### config.mk
export PLATFORM = ihp-sg13g2
export DESIGN_NAME = reg_cmd_ctrl_flat
export DESIGN_NICKNAME = d
export VERILOG_FILES = /design/src/rtl/reg_cmd_pkg.sv /design/src/rtl/reg_cmd_ctrl_if.sv /design/src/rtl/reg_cmd_timeout.sv /design/src/rtl/reg_cmd_ctrl.sv /design/src/flat_wrapper.sv
export SDC_FILE = /design/constraint.sdc
export NUM_CORES = 1
export LEC_CHECK = 0
export ABC_CLOCK_PERIOD_IN_PS = 910
export BUFFER_PORTS_ARGS = -buffer_cell sg13g2_buf_2
export CORE_UTILIZATION = 35
export CTS_CLUSTER_SIZE = 8
export DETAILED_ROUTE_END_ITERATION = 10
export PLACE_DENSITY_LB_ADDON = 0.1
export SYNTH_ARGS = -nofsm -noshare
export SYNTH_HDL_FRONTEND = slang
export SYNTH_HIERARCHICAL = 1
export SYNTH_SLANG_ARGS = --single-unit
### constraint.sdc
create_clock -name CLK -period 0.91 [get_ports CLK]
set_input_delay 0.0455 -clock CLK [delete_from_list [all_inputs] [get_ports CLK]]
set_output_delay 0.0455 -clock CLK [all_outputs]
set_load 0.1 [all_outputs]
### src/rtl/reg_cmd_pkg.sv
// Shared types and constants for the register command controller.
// No logic, so no latency.
// No handshake, so no backpressure.
package reg_cmd_pkg;

    localparam int DATA_W = 8;
    localparam int DEPTH  = 8;
    localparam int ADDR_W = 3;

    localparam logic [7:0] WR_CMD = 8'hAA;
    localparam logic [7:0] RD_CMD = 8'hBB;

    localparam logic [1:0] ERR_TIMEOUT = 2'b00;
    localparam logic [1:0] ERR_CMD     = 2'b01;
    localparam logic [1:0] ERR_ADDR    = 2'b10;
    localparam logic [1:0] ERR_DROP    = 2'b11;

    typedef enum logic [2:0] {
        IDLE    = 3'd0,
        WR_ADDR = 3'd1,
        WR_DATA = 3'd2,
        WR_EXEC = 3'd3,
        RD_ADDR = 3'd4,
        RD_EXEC = 3'd5,
        RD_WAIT = 3'd6,
        TX_SEND = 3'd7
    } state_t;

    // The controller reports busy whenever it cannot accept a frame byte.
    function automatic logic is_busy(input state_t s);
        return !(s inside {IDLE, WR_ADDR, WR_DATA, RD_ADDR});
    endfunction

    // An address byte is legal only if it names an existing register.
    function automatic logic addr_ok(input logic [7:0] b);
        return b < 8'(DEPTH);
    endfunction

endpackage

### src/rtl/reg_cmd_ctrl_if.sv
// Bundle of the UART RX, register file and TX FIFO signals seen by the controller.
// Wires only, so no latency.
// FIFO_Full is the only backpressure input; RX bytes cannot be stalled.
interface reg_cmd_ctrl_if;
    import reg_cmd_pkg::*;

    logic [7:0]        RX_Data;
    logic              RX_Valid;
    logic              WrEn;
    logic              RdEn;
    logic [ADDR_W-1:0] Address;
    logic [DATA_W-1:0] WrData;
    logic [DATA_W-1:0] RdData;
    logic              RdData_Valid;
    logic              FIFO_Full;
    logic              TX_WrEn;
    logic [7:0]        TX_Data;
    logic              Busy;
    logic              Err_Pulse;
    logic [1:0]        Err_Code;

    // Controller side: it initiates register accesses and TX pushes.
    modport master (
        input  RX_Data, RX_Valid, RdData, RdData_Valid, FIFO_Full,
        output WrEn, RdEn, Address, WrData, TX_WrEn, TX_Data,
               Busy, Err_Pulse, Err_Code
    );

    // Environment side: UART RX, register file and TX FIFO.
    modport slave (
        output RX_Data, RX_Valid, RdData, RdData_Valid, FIFO_Full,
        input  WrEn, RdEn, Address, WrData, TX_WrEn, TX_Data,
               Busy, Err_Pulse, Err_Code
    );

endinterface

### src/rtl/reg_cmd_timeout.sv
// Inter-byte timer: counts cycles while a frame is half received, cleared by every byte.
// expired is combinational from the count, asserting when count reaches TIMEOUT-1.
// No backpressure; run/clr are sampled every cycle.
module reg_cmd_timeout #(
    parameter int TIMEOUT = 1024
) (
    input  logic CLK,
    input  logic RST,
    input  logic run,
    input  logic clr,
    output logic expired
);

    localparam int CW = $clog2(TIMEOUT + 1);

    logic [CW-1:0] cnt_q;
    logic [CW-1:0] cnt_d;

    assign expired = run && !clr && (cnt_q == CW'(TIMEOUT - 1));

    // Next count: restart on any byte, outside counting states, or on expiry.
    always_comb begin
        cnt_d = cnt_q + 1'b1;
        if (!run || clr || expired) begin
            cnt_d = '0;
        end
    end

    // Count register.
    always_ff @(posedge CLK or negedge RST) begin
        if (!RST) begin
            cnt_q <= '0;
        end else begin
            cnt_q <= cnt_d;
        end
    end

endmodule

### src/rtl/reg_cmd_ctrl.sv
// Decodes AA/BB frames from UART RX into register writes/reads; read bytes go to the TX FIFO.
// Latency: WrEn/RdEn one cycle after the last frame byte; TX_WrEn one cycle after RdData_Valid.
// Backpressure: FIFO_Full holds the TX push; bytes arriving while busy are dropped with an error.
// Optional REG_CMD_TIMEOUT_EN abandons a half-received frame after TIMEOUT idle cycles.
module reg_cmd_ctrl
    import reg_cmd_pkg::*;
#(
    parameter int TIMEOUT = 1024
) (
    input  logic          CLK,
    input  logic          RST,
    reg_cmd_ctrl_if.master bus
);

    state_t            state_q,     state_d;
    logic              wr_en_q,     wr_en_d;
    logic              rd_en_q,     rd_en_d;
    logic              tx_wr_en_q,  tx_wr_en_d;
    logic              busy_q,      busy_d;
    logic              err_pulse_q, err_pulse_d;
    logic [1:0]        err_code_q,  err_code_d;
    logic [ADDR_W-1:0] addr_q,      addr_d;
    logic [DATA_W-1:0] wr_data_q,   wr_data_d;
    logic [7:0]        tx_data_q,   tx_data_d;
    logic              tmo_expired;

`ifdef REG_CMD_TIMEOUT_EN
    logic tmo_run;
    assign tmo_run = state_q inside {WR_ADDR, WR_DATA, RD_ADDR};

    reg_cmd_timeout #(
        .TIMEOUT (TIMEOUT)
    ) u_timeout (
        .CLK     (CLK),
        .RST     (RST),
        .run     (tmo_run),
        .clr     (bus.RX_Valid),
        .expired (tmo_expired)
    );
`else
    logic unused_timeout;
    assign unused_timeout = (TIMEOUT == 0);
    assign tmo_expired    = 1'b0;
`endif

    // Next-state and next-output computation for the frame FSM.
    always_comb begin
        state_d     = state_q;
        wr_en_d     = 1'b0;
        rd_en_d     = 1'b0;
        tx_wr_en_d  = 1'b0;
        err_pulse_d = 1'b0;
        err_code_d  = err_code_q;
        addr_d      = addr_q;
        wr_data_d   = wr_data_q;
        tx_data_d   = tx_data_q;

        case (state_q)
            IDLE: begin
                if (bus.RX_Valid) begin
                    if (bus.RX_Data == WR_CMD) begin
                        state_d = WR_ADDR;
                    end else if (bus.RX_Data == RD_CMD) begin
                        state_d = RD_ADDR;
                    end else begin
                        err_pulse_d = 1'b1;
                        err_code_d  = ERR_CMD;
                    end
                end
            end

            WR_ADDR, RD_ADDR: begin
                if (bus.RX_Valid) begin
                    if (!addr_ok(bus.RX_Data)) begin
                        err_pulse_d = 1'b1;
                        err_code_d  = ERR_ADDR;
                        state_d     = IDLE;
                    end else begin
                        addr_d = bus.RX_Data[ADDR_W-1:0];
                        if (state_q == WR_ADDR) begin
                            state_d = WR_DATA;
                        end else begin
                            state_d = RD_EXEC;
                            rd_en_d = 1'b1;
                        end
                    end
                end else if (tmo_expired) begin
                    err_pulse_d = 1'b1;
                    err_code_d  = ERR_TIMEOUT;
                    state_d     = IDLE;
                end
            end

            WR_DATA: begin
                if (bus.RX_Valid) begin
                    wr_data_d = bus.RX_Data[DATA_W-1:0];
                    wr_en_d   = 1'b1;
                    state_d   = WR_EXEC;
                end else if (tmo_expired) begin
                    err_pulse_d = 1'b1;
                    err_code_d  = ERR_TIMEOUT;
                    state_d     = IDLE;
                end
            end

            WR_EXEC: begin
                state_d = IDLE;
            end

            RD_EXEC: begin
                state_d = RD_WAIT;
            end

            RD_WAIT: begin
                if (bus.RdData_Valid) begin
                    tx_data_d  = 8'(bus.RdData);
                    tx_wr_en_d = !bus.FIFO_Full;
                    state_d    = TX_SEND;
                end
            end

            TX_SEND: begin
                // The push cycle is the one where tx_wr_en_q is already high.
                if (tx_wr_en_q) begin
                    state_d = IDLE;
                end else begin
                    tx_wr_en_d = !bus.FIFO_Full;
                end
            end

            default: begin
                state_d = IDLE;
            end
        endcase

        // Any byte landing while a bus access is in flight is lost.
        if (bus.RX_Valid && is_busy(state_q)) begin
            err_pulse_d = 1'b1;
            err_code_d  = ERR_DROP;
        end

        busy_d = is_busy(state_d);
    end

    // State and registered outputs.
    always_ff @(posedge CLK or negedge RST) begin
        if (!RST) begin
            state_q     <= IDLE;
            wr_en_q     <= 1'b0;
            rd_en_q     <= 1'b0;
            tx_wr_en_q  <= 1'b0;
            busy_q      <= 1'b0;
            err_pulse_q <= 1'b0;
            err_code_q  <= 2'b00;
            addr_q      <= '0;
            wr_data_q   <= '0;
            tx_data_q   <= '0;
        end else begin
            state_q     <= state_d;
            wr_en_q     <= wr_en_d;
            rd_en_q     <= rd_en_d;
            tx_wr_en_q  <= tx_wr_en_d;
            busy_q      <= busy_d;
            err_pulse_q <= err_pulse_d;
            err_code_q  <= err_code_d;
            addr_q      <= addr_d;
            wr_data_q   <= wr_data_d;
            tx_data_q   <= tx_data_d;
        end
    end

    assign bus.WrEn      = wr_en_q;
    assign bus.RdEn      = rd_en_q;
    assign bus.TX_WrEn   = tx_wr_en_q;
    assign bus.Busy      = busy_q;
    assign bus.Err_Pulse = err_pulse_q;
    assign bus.Err_Code  = err_code_q;
    assign bus.Address   = addr_q;
    assign bus.WrData    = wr_data_q;
    assign bus.TX_Data   = tx_data_q;

endmodule

### src/flat_wrapper.sv
// flat-port wrapper written by rule: the top's interface ports become plain ports
module reg_cmd_ctrl_flat import reg_cmd_pkg::*;
#(
    parameter int TIMEOUT = 1024
)
  (CLK, RST, bus_RX_Data, bus_RX_Valid, bus_RdData, bus_RdData_Valid, bus_FIFO_Full, bus_WrEn, bus_RdEn, bus_Address, bus_WrData, bus_TX_WrEn, bus_TX_Data, bus_Busy, bus_Err_Pulse, bus_Err_Code);
  reg_cmd_ctrl_if bus_i ();
  input  logic CLK;
  input  logic RST;
  input wire logic [$bits(bus_i.RX_Data)-1:0] bus_RX_Data;
  input wire logic [$bits(bus_i.RX_Valid)-1:0] bus_RX_Valid;
  input wire logic [$bits(bus_i.RdData)-1:0] bus_RdData;
  input wire logic [$bits(bus_i.RdData_Valid)-1:0] bus_RdData_Valid;
  input wire logic [$bits(bus_i.FIFO_Full)-1:0] bus_FIFO_Full;
  output wire logic [$bits(bus_i.WrEn)-1:0] bus_WrEn;
  output wire logic [$bits(bus_i.RdEn)-1:0] bus_RdEn;
  output wire logic [$bits(bus_i.Address)-1:0] bus_Address;
  output wire logic [$bits(bus_i.WrData)-1:0] bus_WrData;
  output wire logic [$bits(bus_i.TX_WrEn)-1:0] bus_TX_WrEn;
  output wire logic [$bits(bus_i.TX_Data)-1:0] bus_TX_Data;
  output wire logic [$bits(bus_i.Busy)-1:0] bus_Busy;
  output wire logic [$bits(bus_i.Err_Pulse)-1:0] bus_Err_Pulse;
  output wire logic [$bits(bus_i.Err_Code)-1:0] bus_Err_Code;
  assign bus_i.RX_Data = bus_RX_Data;
  assign bus_i.RX_Valid = bus_RX_Valid;
  assign bus_i.RdData = bus_RdData;
  assign bus_i.RdData_Valid = bus_RdData_Valid;
  assign bus_i.FIFO_Full = bus_FIFO_Full;
  assign bus_WrEn = bus_i.WrEn;
  assign bus_RdEn = bus_i.RdEn;
  assign bus_Address = bus_i.Address;
  assign bus_WrData = bus_i.WrData;
  assign bus_TX_WrEn = bus_i.TX_WrEn;
  assign bus_TX_Data = bus_i.TX_Data;
  assign bus_Busy = bus_i.Busy;
  assign bus_Err_Pulse = bus_i.Err_Pulse;
  assign bus_Err_Code = bus_i.Err_Code;
  reg_cmd_ctrl #(.TIMEOUT(TIMEOUT)) u_core (.CLK(CLK), .RST(RST), .bus(bus_i));
endmodule
### ihp-sg13g2_excerpts/config.mk
# Excerpt of ihp-sg13g2/config.mk
# The design's config.mk overrides what is set with ?=.
export DONT_USE_CELLS += \
sg13g2_lgcp_1 \
sg13g2_sighold \
sg13g2_slgcp_1 \
sg13g2_dfrbp_2
export IO_PLACER_V ?= Metal2
export IO_PLACER_H ?= Metal3
export CORE_MARGIN ?= 17.5
export PLACE_DENSITY ?= 0.65
export MIN_ROUTING_LAYER    ?= Metal2
export MAX_ROUTING_LAYER    ?= Metal5
### ihp-sg13g2_excerpts/tech.lef
# Excerpt of ihp-sg13g2/lef/sg13g2_tech.lef
LAYER Metal2
  TYPE ROUTING ;
  DIRECTION VERTICAL ;
  PITCH 0.48 ;
  WIDTH 0.20 ;
END Metal2
LAYER Metal3
  TYPE ROUTING ;
  DIRECTION HORIZONTAL ;
  PITCH 0.42 ;
  WIDTH 0.20 ;
END Metal3
LAYER Metal4
  TYPE ROUTING ;
  DIRECTION VERTICAL ;
  PITCH 0.48 ;
  WIDTH 0.20 ;
END Metal4
LAYER Metal5
  TYPE ROUTING ;
  DIRECTION HORIZONTAL ;
  PITCH 0.42 ;
  WIDTH 0.20 ;
END Metal5
# Excerpt of ihp-sg13g2/lef/sg13g2_stdcell.lef
SITE CoreSite
  CLASS CORE ;
  SIZE 0.48 BY 3.78 ;
END CoreSite
### ihp-sg13g2_excerpts/setRC.tcl
# Excerpt of ihp-sg13g2/setRC.tcl
# Resistance in kohm and capacitance in pF, per um of wire. Final timing uses extracted values instead.
set_layer_rc -layer Metal2 -resistance 2.53519E-03 -capacitance 1.69121E-04
set_layer_rc -layer Metal3 -resistance 1.54329E-03 -capacitance 1.82832E-04
set_layer_rc -layer Metal4 -resistance 6.31424E-04 -capacitance 1.66454E-04
set_layer_rc -layer Metal5 -resistance 6.84051E-04 -capacitance 8.57431E-05
set_wire_rc -signal -resistance 2.07259E-03 -capacitance 1.73072E-04
set_wire_rc -clock -resistance 2.48603E-03 -capacitance 1.44812E-04
### ihp-sg13g2_excerpts/cells.lib
/* Excerpt of the cell library that the flow read, with its values unchanged. It holds, for a
   selection of cell families, the type with the most instances after synthesis of the first run. It
   also covers part of the worst setup path after layout of the first run. Delay tables are given
   for some arcs of that path. Of an arc's conditions, only those that set its delay on the path are
   kept. Other cells, attributes and tables are omitted. */
/* ihp-sg13g2/lib/sg13g2_stdcell_typ_1p20V_25C.lib */
library (sg13g2_stdcell_typ_1p20V_25C) {
  delay_model : table_lookup;
  capacitive_load_unit (1,pf);
  leakage_power_unit : "1pW";
  time_unit : "1ns";
  voltage_unit : "1V";
  input_threshold_pct_fall : 50;
  input_threshold_pct_rise : 50;
  nom_temperature : 25;
  nom_voltage : 1.2;
  output_threshold_pct_fall : 50;
  output_threshold_pct_rise : 50;
  slew_lower_threshold_pct_fall : 20;
  slew_lower_threshold_pct_rise : 20;
  slew_upper_threshold_pct_fall : 80;
  slew_upper_threshold_pct_rise : 80;
  operating_conditions (sg13g2_stdcell_typ_1p20V_25C) {
    process : 1;
    temperature : 25;
    voltage : 1.2;
  }
  lu_table_template (TIMING_DELAY_7x7ds1) {
    variable_1 : input_net_transition;
    variable_2 : total_output_net_capacitance;
  }
  cell (sg13g2_dfrbpq_1) {
    area : 48.9888;
    cell_leakage_power : 510.516;
    pin (Q) {
      direction : "output";
      function : "IQ";
    }
    pin (CLK) {
      direction : "input";
      capacitance : 0.00276968;
    }
    pin (D) {
      direction : "input";
      capacitance : 0.00141962;
    }
    pin (RESET_B) {
      direction : "input";
      capacitance : 0.00508666;
    }
    ff (IQ,IQN) {
      clear : "RESET_B'";
      clocked_on : "CLK";
      next_state : "D";
    }
  }
  cell (sg13g2_inv_1) {
    area : 5.4432;
    cell_leakage_power : 63.0032;
    pin (Y) {
      direction : "output";
      function : "!(A)";
    }
    pin (A) {
      direction : "input";
      capacitance : 0.00286745;
    }
  }
  cell (sg13g2_mux2_1) {
    area : 18.144;
    cell_leakage_power : 246.339;
    pin (X) {
      direction : "output";
      function : "(!S*A0)+(S*A1)";
    }
    pin (A0) {
      direction : "input";
      capacitance : 0.00278055;
    }
    pin (A1) {
      direction : "input";
      capacitance : 0.00288461;
    }
    pin (S) {
      direction : "input";
      capacitance : 0.00505031;
    }
  }
  cell (sg13g2_nand2_1) {
    area : 7.2576;
    cell_leakage_power : 81.2456;
    pin (Y) {
      direction : "output";
      function : "!(A*B)";
    }
    pin (A) {
      direction : "input";
      capacitance : 0.00288593;
    }
    pin (B) {
      direction : "input";
      capacitance : 0.00297812;
    }
  }
  cell (sg13g2_nand4_1) {
    area : 10.8864;
    pin (Y) {
      direction : "output";
      function : "!(A*B*C*D)";
      timing () {
        related_pin : "B";
        timing_sense : negative_unate;
        timing_type : combinational;
        cell_fall (TIMING_DELAY_7x7ds1) {
          index_1 ("0.0186, 0.0966, 0.174, 0.3294, 0.6408, 1.263, 2.5074");
          index_2 ("0.001, 0.0234, 0.039, 0.0648, 0.108, 0.18, 0.3");
          values ( \
            "0.0712232, 0.249198, 0.371532, 0.573904, 0.912287, 1.4768, 2.41725", \
            "0.0971045, 0.281225, 0.404159, 0.607289, 0.945852, 1.51009, 2.45048", \
            "0.115536, 0.311595, 0.435433, 0.638403, 0.97753, 1.54208, 2.48256", \
            "0.142168, 0.366828, 0.495835, 0.701153, 1.0408, 1.60588, 2.54714", \
            "0.179651, 0.458491, 0.602686, 0.821321, 1.16821, 1.73442, 2.67545", \
            "0.235331, 0.597597, 0.774187, 1.02576, 1.4034, 1.98936, 2.93715", \
            "0.322433, 0.80121, 1.02814, 1.34115, 1.78887, 2.44142, 3.4374" \
          );
        }
      }
    }
    pin (A) {
      direction : "input";
      capacitance : 0.00287103;
    }
    pin (B) {
      direction : "input";
      capacitance : 0.00301034;
    }
    pin (C) {
      direction : "input";
      capacitance : 0.00302907;
    }
    pin (D) {
      direction : "input";
      capacitance : 0.00299934;
    }
  }
  cell (sg13g2_xor2_1) {
    area : 14.5152;
    pin (X) {
      direction : "output";
      function : "(A^B)";
      timing () {
        related_pin : "A";
        timing_sense : positive_unate;
        timing_type : combinational;
        when : "!B";
        cell_fall (TIMING_DELAY_7x7ds1) {
          index_1 ("0.0186, 0.0966, 0.174, 0.3294, 0.6408, 1.263, 2.5074");
          index_2 ("0.001, 0.0234, 0.039, 0.0648, 0.108, 0.18, 0.3");
          values ( \
            "0.0876569, 0.14919, 0.184604, 0.242274, 0.338195, 0.498148, 0.764441", \
            "0.116582, 0.179129, 0.214719, 0.272396, 0.368409, 0.528318, 0.794548", \
            "0.136023, 0.200303, 0.236138, 0.293985, 0.390034, 0.549977, 0.81617", \
            "0.163493, 0.231387, 0.267732, 0.325972, 0.422253, 0.582286, 0.848592", \
            "0.200369, 0.275194, 0.312101, 0.370525, 0.467085, 0.627113, 0.893646", \
            "0.24492, 0.331652, 0.371307, 0.431074, 0.527331, 0.686868, 0.953072", \
            "0.297372, 0.403567, 0.447461, 0.510673, 0.610219, 0.771022, 1.03849" \
          );
        }
      }
    }
    pin (A) {
      direction : "input";
      capacitance : 0.00574527;
    }
    pin (B) {
      direction : "input";
      capacitance : 0.00513561;
    }
  }
}
==> Cells and area after synthesis of the first run, for the excerpt's cell types <==
{ "synth_cells_by_type": {"columns": ["cell", "count", "total_area_um2"], "rows": [
  ["dfrbpq_1", 29, 1420.7],
  ["mux2_1", 18, 326.6],
  ["nand2_1", 6, 43.5],
  ["inv_1", 6, 32.7],
  ["nand4_1", 2, 21.8],
  ["xor2_1", 1, 14.5],
  ["types not in the excerpt (22)", 48, 566.1],
  ["all cells", 110, 2425.8]
]} }

==> Cell delays on the worst setup path of the routed design of the first run <==
Extracted parasitics: loads include the wires, and delays are computed at the effective capacitance, not at the whole load.
{ "layout_path_start": {"kind": "register to register", "launch_clk_at_ns": 0.2209} }
{ "layout_arcs": {"columns": ["cell", "pins", "edge_in_out", "input_wire_delay_ns", "input_transition_ns", "output_load_pF", "arc_delay_ns"], "rows": [
  ["dfrbpq_2", "CLK -> Q", "rise -> fall", 0.0000, 0.0386, 0.0249, 0.2089],
  ["xor2_1", "A -> X", "fall -> fall", 0.0001, 0.0506, 0.0111, 0.1273],
  ["buf_1", "A -> X", "fall -> fall", 0.0001, 0.0864, 0.0075, 0.0976],
  ["nand3_1", "C -> Y", "fall -> rise", 0.0001, 0.0340, 0.0047, 0.0485],
  ["nand4_1", "B -> Y", "rise -> fall", 0.0000, 0.0410, 0.0114, 0.1617],
  ["a21o_1", "A2 -> X", "fall -> fall", 0.0001, 0.1612, 0.0031, 0.1561]
]} }
{ "layout_path_end": {"arrival_ns": 1.0216, "required_time_ns": 1.0152, "path_slack_ns": -0.0064} }

==> results of run 1 <==
==> cell usage after synthesis, types with 2 or more instances <==
cell type,n,share of area (%)
nand2_2,2,0.90
o21ai_1,5,1.9
a21o_1,4,2.1
nand3b_1,2,1.0
nand2_1,6,1.8
nor2b_2,3,1.6
nand4_1,2,0.90
buf_4,2,1.2
nor4_1,3,1.3
and2_1,2,0.75
inv_1,6,1.3
mux2_1,18,13
and3_1,2,1.0
a21oi_1,2,0.75
dfrbpq_1,29,59
nand3_1,3,1.1
nor3_1,3,1.1
nor2_1,3,0.90
buf_8,2,1.9
nand2b_1,2,0.75
nor3_2,2,1.3
==> power by group through the flow <==
stage / clock [W] / combinational (W) / sequential (W)
after CTS: 0.000694 / 0.00164 / 0.00227
after global placement: 0 / 0.00164 / 0.00227
after floorplan: 0 / 0.000182 / 0.00337
after detailed placement: 0 / 0.00163 / 0.00228
final: 0.000680 / 0.00163 / 0.00226
after global routing: 0.000754 / 0.00169 / 0.00228
==> what timing repair did <==
item                                    CTS  global route
endpoints found under the hold margin     1             2
gates cloned                              0             0
pin swaps                                 4             1
setup buffers                             3             4
hold buffers                              1             2
endpoints found under the setup margin   16            26
gates resized for setup                   2             8
==> registers in the layout, indices dropped and copies added, names as in the netlist <==
name,flops
u_core/state_q,3
u_core/bus.Address,3
u_core/bus.Err_Pulse,1
u_core/bus.RdEn,1
u_core/bus.TX_Data,8
u_core/bus.Busy,1
u_core/bus.WrEn,1
u_core/bus.TX_WrEn,1
u_core/bus.WrData,8
u_core/bus.Err_Code,2
==> worst max-delay path by stage <==
stage	startpoint	end	slack, ps	cells after the start
6_report	u_core/state_q[0]$_DFF_PN0_	u_core/bus.Err_Code[1]$_DFFE_PN0P_	-6	5
4_1_cts	u_core/state_q[0]$_DFF_PN0_	u_core/bus.Address[0]$_DFFE_PN0P_	3	4
3_5_place_dp	u_core/state_q[0]$_DFF_PN0_	u_core/bus.Address[0]$_DFFE_PN0P_	-80	4
5_1_grt	u_core/state_q[0]$_DFF_PN0_	u_core/bus.Err_Code[1]$_DFFE_PN0P_	-70	5
3_3_place_gp	u_core/state_q[0]$_DFF_PN0_	u_core/bus.Address[1]$_DFFE_PN0P_	-30	4
2_1_floorplan	u_core/bus.TX_WrEn$_DFF_PN0_	u_core/bus.Busy$_DFF_PN0_	-20	5
==> cell families after synthesis <==
group	Yosys count
buffers and inverters	10
AOI/OAI and AO/OA	13
muxes	19
xor gates and xnor gates	1
DFF	29
and+or+nand+nor	38
==> cell type report <==
type	instances	area share (%)
sequential	29	43.8
multi-input combinational	71	28.4
timing repair buffer	78	22.3
clock buffer	9	4.00
inverter	6	1.00
clock inverter	3	0.501
==> worst max-delay path, cell delays in order (launching register included) <==
cell and delay, ps:
dfrbpq_2 210, xor2_1 130, buf_1 100, nand3_1 50
nand4_1 160, a21o_1 160
==> stage by stage <==
stage	std cells	setup slack [ps]	setup TNS [ps]	util (%)	power, W
floorplan	110	-20.2	-20.2	-	0.00355
global placement	174	-32.5	-103	45.2	0.00390
detailed placement	174	-76.3	-375	45.2	0.00391
CTS	190	3.43	0	48.0	0.00460
global route	196	-68.3	-422	49.8	0.00473
finish	196	-6.43	-6.43	49.8	0.00457
==> metal layers <==
metal	GRT usage, %	wire length (µm)	up-vias
Metal5	0	0	-
Metal4	0	18	0
Metal3	7.99	2190	4
Metal2	12.5	2680	460
Metal1	-	-	584
==> results.cfg, run 1 <==
[grt]
grt_use_total_pct = 4.99
grt_max_degree = 9
grt_first_pass_wirelength_mm = 7.26
antenna_found_initial = 0
overflow = 0
first_global_vias = 1113

[routing]
drt-wirelength-per-cell_um = 24.9
routed-via-count = 1048
dr.pass1.iters = 4
ant_nets = 0
vias_per_cell = 5.35
routed_wl_mm = 4.88
drc_errors = 0
drt_iter0_markers = 40

[pwr]
swShare_pct = 36.8
peakVddDrop_mv = 12.8
p_int_w = 0.00289
clkPwrFrac_pct = 14.9
power.leakage_nw = 227
pwr-share-comb_pct = 35.7
seqPwrFrac_pct = 49.4
power.density_nw_per_um2 = 1400
p_sw_w = 0.00168

[yosys]
synth_xor_area_share_pct = 0.598
synth-compound-area-share_pct = 5.76
yosysWarnings = 4
synth.distinct_cells = 28
ys_seq_area_share_pct = 58.6
synth_mux_area_share_pct = 14.3
synth_area_per_cell_um2 = 22.1
synth_ff_type = dfrbpq_1
yosys.area_share.simple_pct = 16.3
syn_area_um2 = 2430
syn_inst = 110
synth_seq_cells = 29
synth_comb_area_leader = simple AND/OR/NAND/NOR gates
syn_nets = 131

[cts]
cts_tree = done
clock_latency_ps = 220
clockBufferDepth = 2
path_clk_slew_ps = 40
cts_sinks = 29
htreeDepth = 3
cts_made_buffers = 9
root_buffer = buf_4

[timing]
hold_viol = 0
whs_ps = 16.1
rsz0062_at_grt = yes
finalSetupViolCount = 1
slew_viol_final = 0
skew_ps = 4.39
drv_fanout = 0
tightest_slew_ps = 241
max_slew_margin_pct = 90.4
period_share_pct = 101
fin_crit_ps = 916
setup_slack_ps = -6.43
fmax_mhz = 1090

[floorplan]
nWellTaps = 0
ios = 47
core_um2 = 6550
dieArea_um2 = 14000
rows = 21
die_y_um = 118
start_util_pct = 37.0
die_width_um = 118

[layout]
final_cell_mix = buf_2, dfrbpq_1, buf_1
area_delta_synth_final_pct = 34.5
postLayoutCellArea_um2 = 3260
drive_gt1_share_pct = 42.3
multi_input_area_um2 = 927
finish.net_count = 216
layout_commonest_cell = buf_2
n_antenna_cell = 0
nFillCells = 385
regArea_um2 = 1430

[setup_path]
path_class = register to register
endpoint_kind = register
reg2reg_setup_slack_ps = -6
critical_path_required_ps = 1020
ff2ff_path_depth = 5
cp-start-kind = register
arrival_ps = 1020
rr_endpoint = u_core/bus.Err_Code[1]$_DFFE_PN0P_
cp_max_fo = 6
r2r_start = u_core/state_q[0]$_DFF_PN0_

[hold_path]
hold_start = bus_RdData[5]
hold_path_class = input port to register
hold_end = u_core/bus.TX_Data[5]$_DFFE_PN0P_
min_path_cells = 2

[job]
cap_violations = 0

[placed_design]
dp.final_hpwl_mm = 3.80
port_buffers = 46
place.gp.congestion = 0.474
place_area_um2 = 2960

[status]
status = complete, but fails checks
violations = negative setup slack
(Power assumes the default switching activity.)
==> inputs of run 2 (changes only) <==
--- a/config.mk
+++ b/config.mk
@@ -5,7 +5,7 @@
 export SDC_FILE = /design/constraint.sdc
 export NUM_CORES = 1
 export LEC_CHECK = 0
-export ABC_CLOCK_PERIOD_IN_PS = 910
+export ABC_CLOCK_PERIOD_IN_PS = 850
 export BUFFER_PORTS_ARGS = -buffer_cell sg13g2_buf_2
 export CORE_UTILIZATION = 35
 export CTS_CLUSTER_SIZE = 8
==> constraint.sdc (replaced) <==
create_clock -name CLK -period 0.85 [get_ports CLK]
set_input_delay 0.0425 -clock CLK [delete_from_list [all_inputs] [get_ports CLK]]
set_output_delay 0.0425 -clock CLK [all_outputs]
set_load 0.1 [all_outputs]
==> results.cfg, run 2 (same netlist as run 1, synthesis figures left out) <==
[cts]
cts_tree = done
clock_latency_ps = 220
cts_sinks = 29
cts_made_buffers = 9
path_clk_slew_ps = 40
clockBufferDepth = 2
root_buffer = buf_4
htreeDepth = 3

[floorplan]
rows = 21
nWellTaps = 0
ios = 47
core_um2 = 6550
dieArea_um2 = 14000
start_util_pct = 37.0
die_y_um = 118
die_width_um = 118

[status]
status = complete, but fails checks
violations = negative setup slack

[timing]
fin_crit_ps = 941
fmax_mhz = 1060
max_slew_margin_pct = 90.7
slew_viol_final = 0
drv_fanout = 0
period_share_pct = 111
tns_ps = -1280
tightest_slew_ps = 234
skew_ps = 5.69
finalSetupViolCount = 25
setup_slack_ps = -91.1
rsz0062_at_grt = yes
hold_viol = 0
whs_ps = 18.8

[layout]
final_util_pct = 51.9
drive_gt1_share_pct = 41.6
layout_commonest_cell = buf_2
nFillCells = 392
area_delta_synth_final_pct = 40.3
n_antenna_cell = 0
finish.net_count = 230
final_cell_mix = buf_2, buf_1, dfrbpq_1

[setup_path]
arrival_ps = 1030
cp-start-kind = register
endpoint_kind = register
path_class = register to register
cp_max_fo = 6
critical_path_required_ps = 940

[routing]
ant_nets = 0
dr.pass1.iters = 4
drc_errors = 0
routed-via-count = 1131
drt-wirelength-per-cell_um = 23.5
vias_per_cell = 5.29
routed_wl_mm = 5.04
drt_iter0_markers = 61

[pwr]
p_sw_w = 0.00182
p_int_w = 0.00315
clkPwrFrac_pct = 16.1
pwr-share-comb_pct = 35.3
seqPwrFrac_pct = 48.6
swShare_pct = 36.6
power.density_nw_per_um2 = 1460
peakVddDrop_mv = 8.70
power.leakage_nw = 216
total_power_w = 0.00496

[grt]
antenna_found_initial = 0
first_global_vias = 1220
grt_use_total_pct = 5.13
grt_max_degree = 9
overflow = 0
grt_first_pass_wirelength_mm = 7.67

[hold_path]
hold_path_class = input port to register

[placed_design]
dp.final_hpwl_mm = 3.85
port_buffers = 46
place.gp.congestion = 0.475

[job]
cap_violations = 0
[run 2: changes by cell type in the layout (fill, tap and decap cells not counted)]
cell	previous run	this run
buf_1	20	39
dlygate4sd3_1	3	2
inv_1	9	6
inv_2	0	3
nand2_1	5	3
nand2_2	3	5
nor3_1	3	2
nor3_2	2	3
[run 2: power by group through the flow]
stage	Combinational [W]	Sequential [W]	Clock (W)
final	0.00175	0.00241	0.000799
after global routing	0.00180	0.00244	0.000891
after CTS	0.00177	0.00242	0.000825
after detailed placement	0.00175	0.00244	0
after global placement	0.00175	0.00243	0
after floorplan	0.000196	0.00361	0
[run 2: timing repair]
item                                   CTS  global route
setup buffers                            9             4
hold buffers                             1             1
setup endpoints to repair               25            27
pin swaps                                4             6
resized for setup                        9             7
endpoints found under the hold margin    1             1
[run 2: critical path: stages (launching register included)]
cell and delay (ps):
dfrbpq_2 210, buf_2 90, o21ai_1 160, a21oi_2 110
nor4_2 170, a21oi_2 80
[run 2: area by class of cell]
cell class                      count  area, µm²  share of cell area [%]
Inverter                            6       38.1                    1.12
Multi-Input combinational cell     71        942                    27.7
Clock inverter                      3       16.3                   0.480
Sequential cell                    29       1430                    42.0
Clock buffer                       13        160                    4.69
Timing Repair Buffer               92        820                    24.1
[run 2: layer usage]
metal | GRT usage, % | vias to the layer above | routed length, µm
Metal1 | - | 615 | -
Metal2 | 13.2 | 502 | 2770
Metal3 | 7.99 | 14 | 2210
Metal4 | 0 | 0 | 65
Metal5 | 0 | - | 0
[run 2: metrics by stage]
step	area, µm²	worst slack (ps)	instances
CTS	3360	-62.5	212
detailed placement	3050	-98.0	186
global placement	3050	-85.6	186
finish	3400	-91.1	214
global route	3400	-147	214
floorplan	2440	-80.2	110
[run 2: worst paths after layout]
path | to | slack, ps | from | cells past startpoint
setup / recovery | u_core/bus.Busy$_DFF_PN0_ | -90 | u_core/state_q[0]$_DFF_PN0_ | 5
setup reg to reg | u_core/bus.Busy$_DFF_PN0_ | -90 | u_core/state_q[0]$_DFF_PN0_ | 5
min in group asynchronous | u_core/bus.TX_Data[4]$_DFFE_PN0P_ | 60 | RST | 1
hold / removal | u_core/bus.TX_Data[5]$_DFFE_PN0P_ | 20 | bus_RdData[5] | 2
hold reg to reg | u_core/bus.TX_Data[5]$_DFFE_PN0P_ | 320 | u_core/bus.TX_Data[5]$_DFFE_PN0P_ | 1
max in group asynchronous | u_core/bus.Address[0]$_DFFE_PN0P_ | 510 | RST | 2
==> inputs of run 3 (changes only) <==
--- a/config.mk
+++ b/config.mk
@@ -11,6 +11,7 @@
 export CTS_CLUSTER_SIZE = 8
 export DETAILED_ROUTE_END_ITERATION = 10
 export PLACE_DENSITY_LB_ADDON = 0.1
+export REMOVE_ABC_BUFFERS = 1
 export SYNTH_ARGS = -nofsm -noshare
 export SYNTH_HDL_FRONTEND = slang
 export SYNTH_HIERARCHICAL = 1
==> results.cfg, run 3 (same netlist as run 1, synthesis figures left out) <==
[placed_design]
dp_cells = 185
dp.final_hpwl_mm = 3.67
pre_cts_slack_ps = -89.3
place.gp.congestion = 0.472
port_buffers = 46

[layout]
n_antenna_cell = 0
multi_input_area_um2 = 936
finish.net_count = 224
regArea_um2 = 1430
drive_gt1_share_pct = 39.7
layout_commonest_cell = buf_2
nFillCells = 393
instances_no_fill = 204
area_delta_synth_final_pct = 37.6
final_cell_mix = buf_2, buf_1, dfrbpq_1

[setup_path]
ff2ff_path_depth = 5
cp-endpoint = u_core/bus.Busy$_DFF_PN0_
reg2reg_setup_slack_ps = -50
cpPeakStageDelay_ps = 220
critical_path_required_ps = 950
cp-start-kind = register
critPathLaunch = u_core/state_q[2]$_DFF_PN0_
endpoint_kind = register
crit_path_top_delay_cell = dfrbpq_2
worstPathCellList = buf_8, buf_1, nor4_1, nor4_2, a21oi_2
arrival_ps = 1000
r2r_start = u_core/state_q[2]$_DFF_PN0_
cp_max_fo = 8
rr_endpoint = u_core/bus.Busy$_DFF_PN0_
path_class = register to register

[cts]
cts_made_buffers = 9
cts_sinks = 29
cts_tree = done
clock_latency_ps = 220
path_clk_slew_ps = 40
htreeDepth = 3
clockBufferDepth = 2
root_buffer = buf_4

[grt]
grt_max_degree = 9
first_global_vias = 1174
grt_use_total_pct = 5.08
overflow = 0
antenna_found_initial = 0
grt_first_pass_wirelength_mm = 7.55

[job]
cap_violations = 0

[timing]
tightest_slew_ps = 227
skew_ps = 5.61
slew_viol_final = 0
rsz0062_at_grt = yes
drv_fanout = 0
setup_slack_ps = -45.9
period_share_pct = 105
max_slew_margin_pct = 91.0
tns_ps = -187
fmax_mhz = 1120
hold_viol = 0
finalSetupViolCount = 10
fin_crit_ps = 896

[hold_path]
hold_path_class = input port to register
min_path_cells = 2

[routing]
wl_metal2_mm = 2.67
dr.pass1.iters = 4
wl_metal4_um = 55
vias_per_cell = 5.38
ant_nets = 0
drc_errors = 0
routed_wl_mm = 4.88
routed-via-count = 1098
drt_iter0_markers = 59
drt-wirelength-per-cell_um = 23.9
routed-wl-metal3_mm = 2.16

[pwr]
power.density_nw_per_um2 = 1470
peakVddDrop_mv = 4.70
power.leakage_nw = 219

[floorplan]
die_width_um = 118
start_util_pct = 37.0
ios = 47
dieArea_um2 = 14000
core_um2 = 6550
rows = 21
nWellTaps = 0
die_y_um = 118

[status]
status = complete, but fails checks
violations = negative setup slack
[run 3: cell type report]
| class | instances | area share [%] |
|---|---|---|
| Sequential cell | 29 | 42.7 |
| Multi-Input combinational cell | 71 | 28.0 |
| Timing Repair Buffer | 86 | 23.9 |
| Inverter | 6 | 0.978 |
| Clock buffer | 9 | 3.91 |
| Clock inverter | 3 | 0.489 |
[run 3: layer usage]
layer | part of all wire [%] | up-vias | track usage, %
Metal5 | 0 | - | 0
Metal4 | 1.1 | 0 | 0
Metal3 | 44 | 12 | 8.25
Metal2 | 55 | 487 | 12.6
Metal1 | - | 599 | -
[run 3: repair_timing]
item                       in CTS  in global routing
resized for setup              10                  2
setup endpoints to repair      22                 25
setup buffers                   2                  3
hold buffers                    1                  2
pin swaps                       6                  1
hold endpoints to repair        1                  2
cloned                          0                  0
[run 3: worst min path at each step]
stage / slack (ps) / from / endpoint
after global routing: 3 / bus_RdData[3] / u_core/bus.TX_Data[3]$_DFFE_PN0P_
after CTS: 2 / bus_RdData[5] / u_core/bus.TX_Data[5]$_DFFE_PN0P_
after floorplan: 100 / bus_FIFO_Full / u_core/bus.TX_WrEn$_DFF_PN0_
after global placement: 160 / bus_FIFO_Full / u_core/bus.TX_WrEn$_DFF_PN0_
final: 10 / bus_RdData[7] / u_core/bus.TX_Data[7]$_DFFE_PN0P_
after detailed placement: 170 / bus_FIFO_Full / u_core/bus.TX_WrEn$_DFF_PN0_
[run 3: worst max-delay path, delay by kind of cell, from the launching register on]
family          cells  cell delay, ps
compound gates      1              70
flops               1             220
buf+inv             2             170
simple gates        2             330
[run 3: stage by stage]
step / utilization [%] / instance area [µm²] / power [W] / hold slack, ps
after floorplan: - / 2350 / 0.00380 / 101
after global placement: 46.3 / 3040 / 0.00418 / 163
after detailed placement: 46.3 / 3040 / 0.00419 / 168
after CTS: 50.0 / 3270 / 0.00494 / 2.08
after global routing: 50.9 / 3340 / 0.00507 / 2.54
final: 50.9 / 3340 / 0.00490 / 13.2
[run 3: report_power, final]
group,switching [W],total (W),internal [W]
combinational,0.00135,0.00174,0.000387
clock,0.000340,0.000737,0.000397
sequential,0.000106,0.00242,0.00231
total,0.00180,0.00490,0.00309
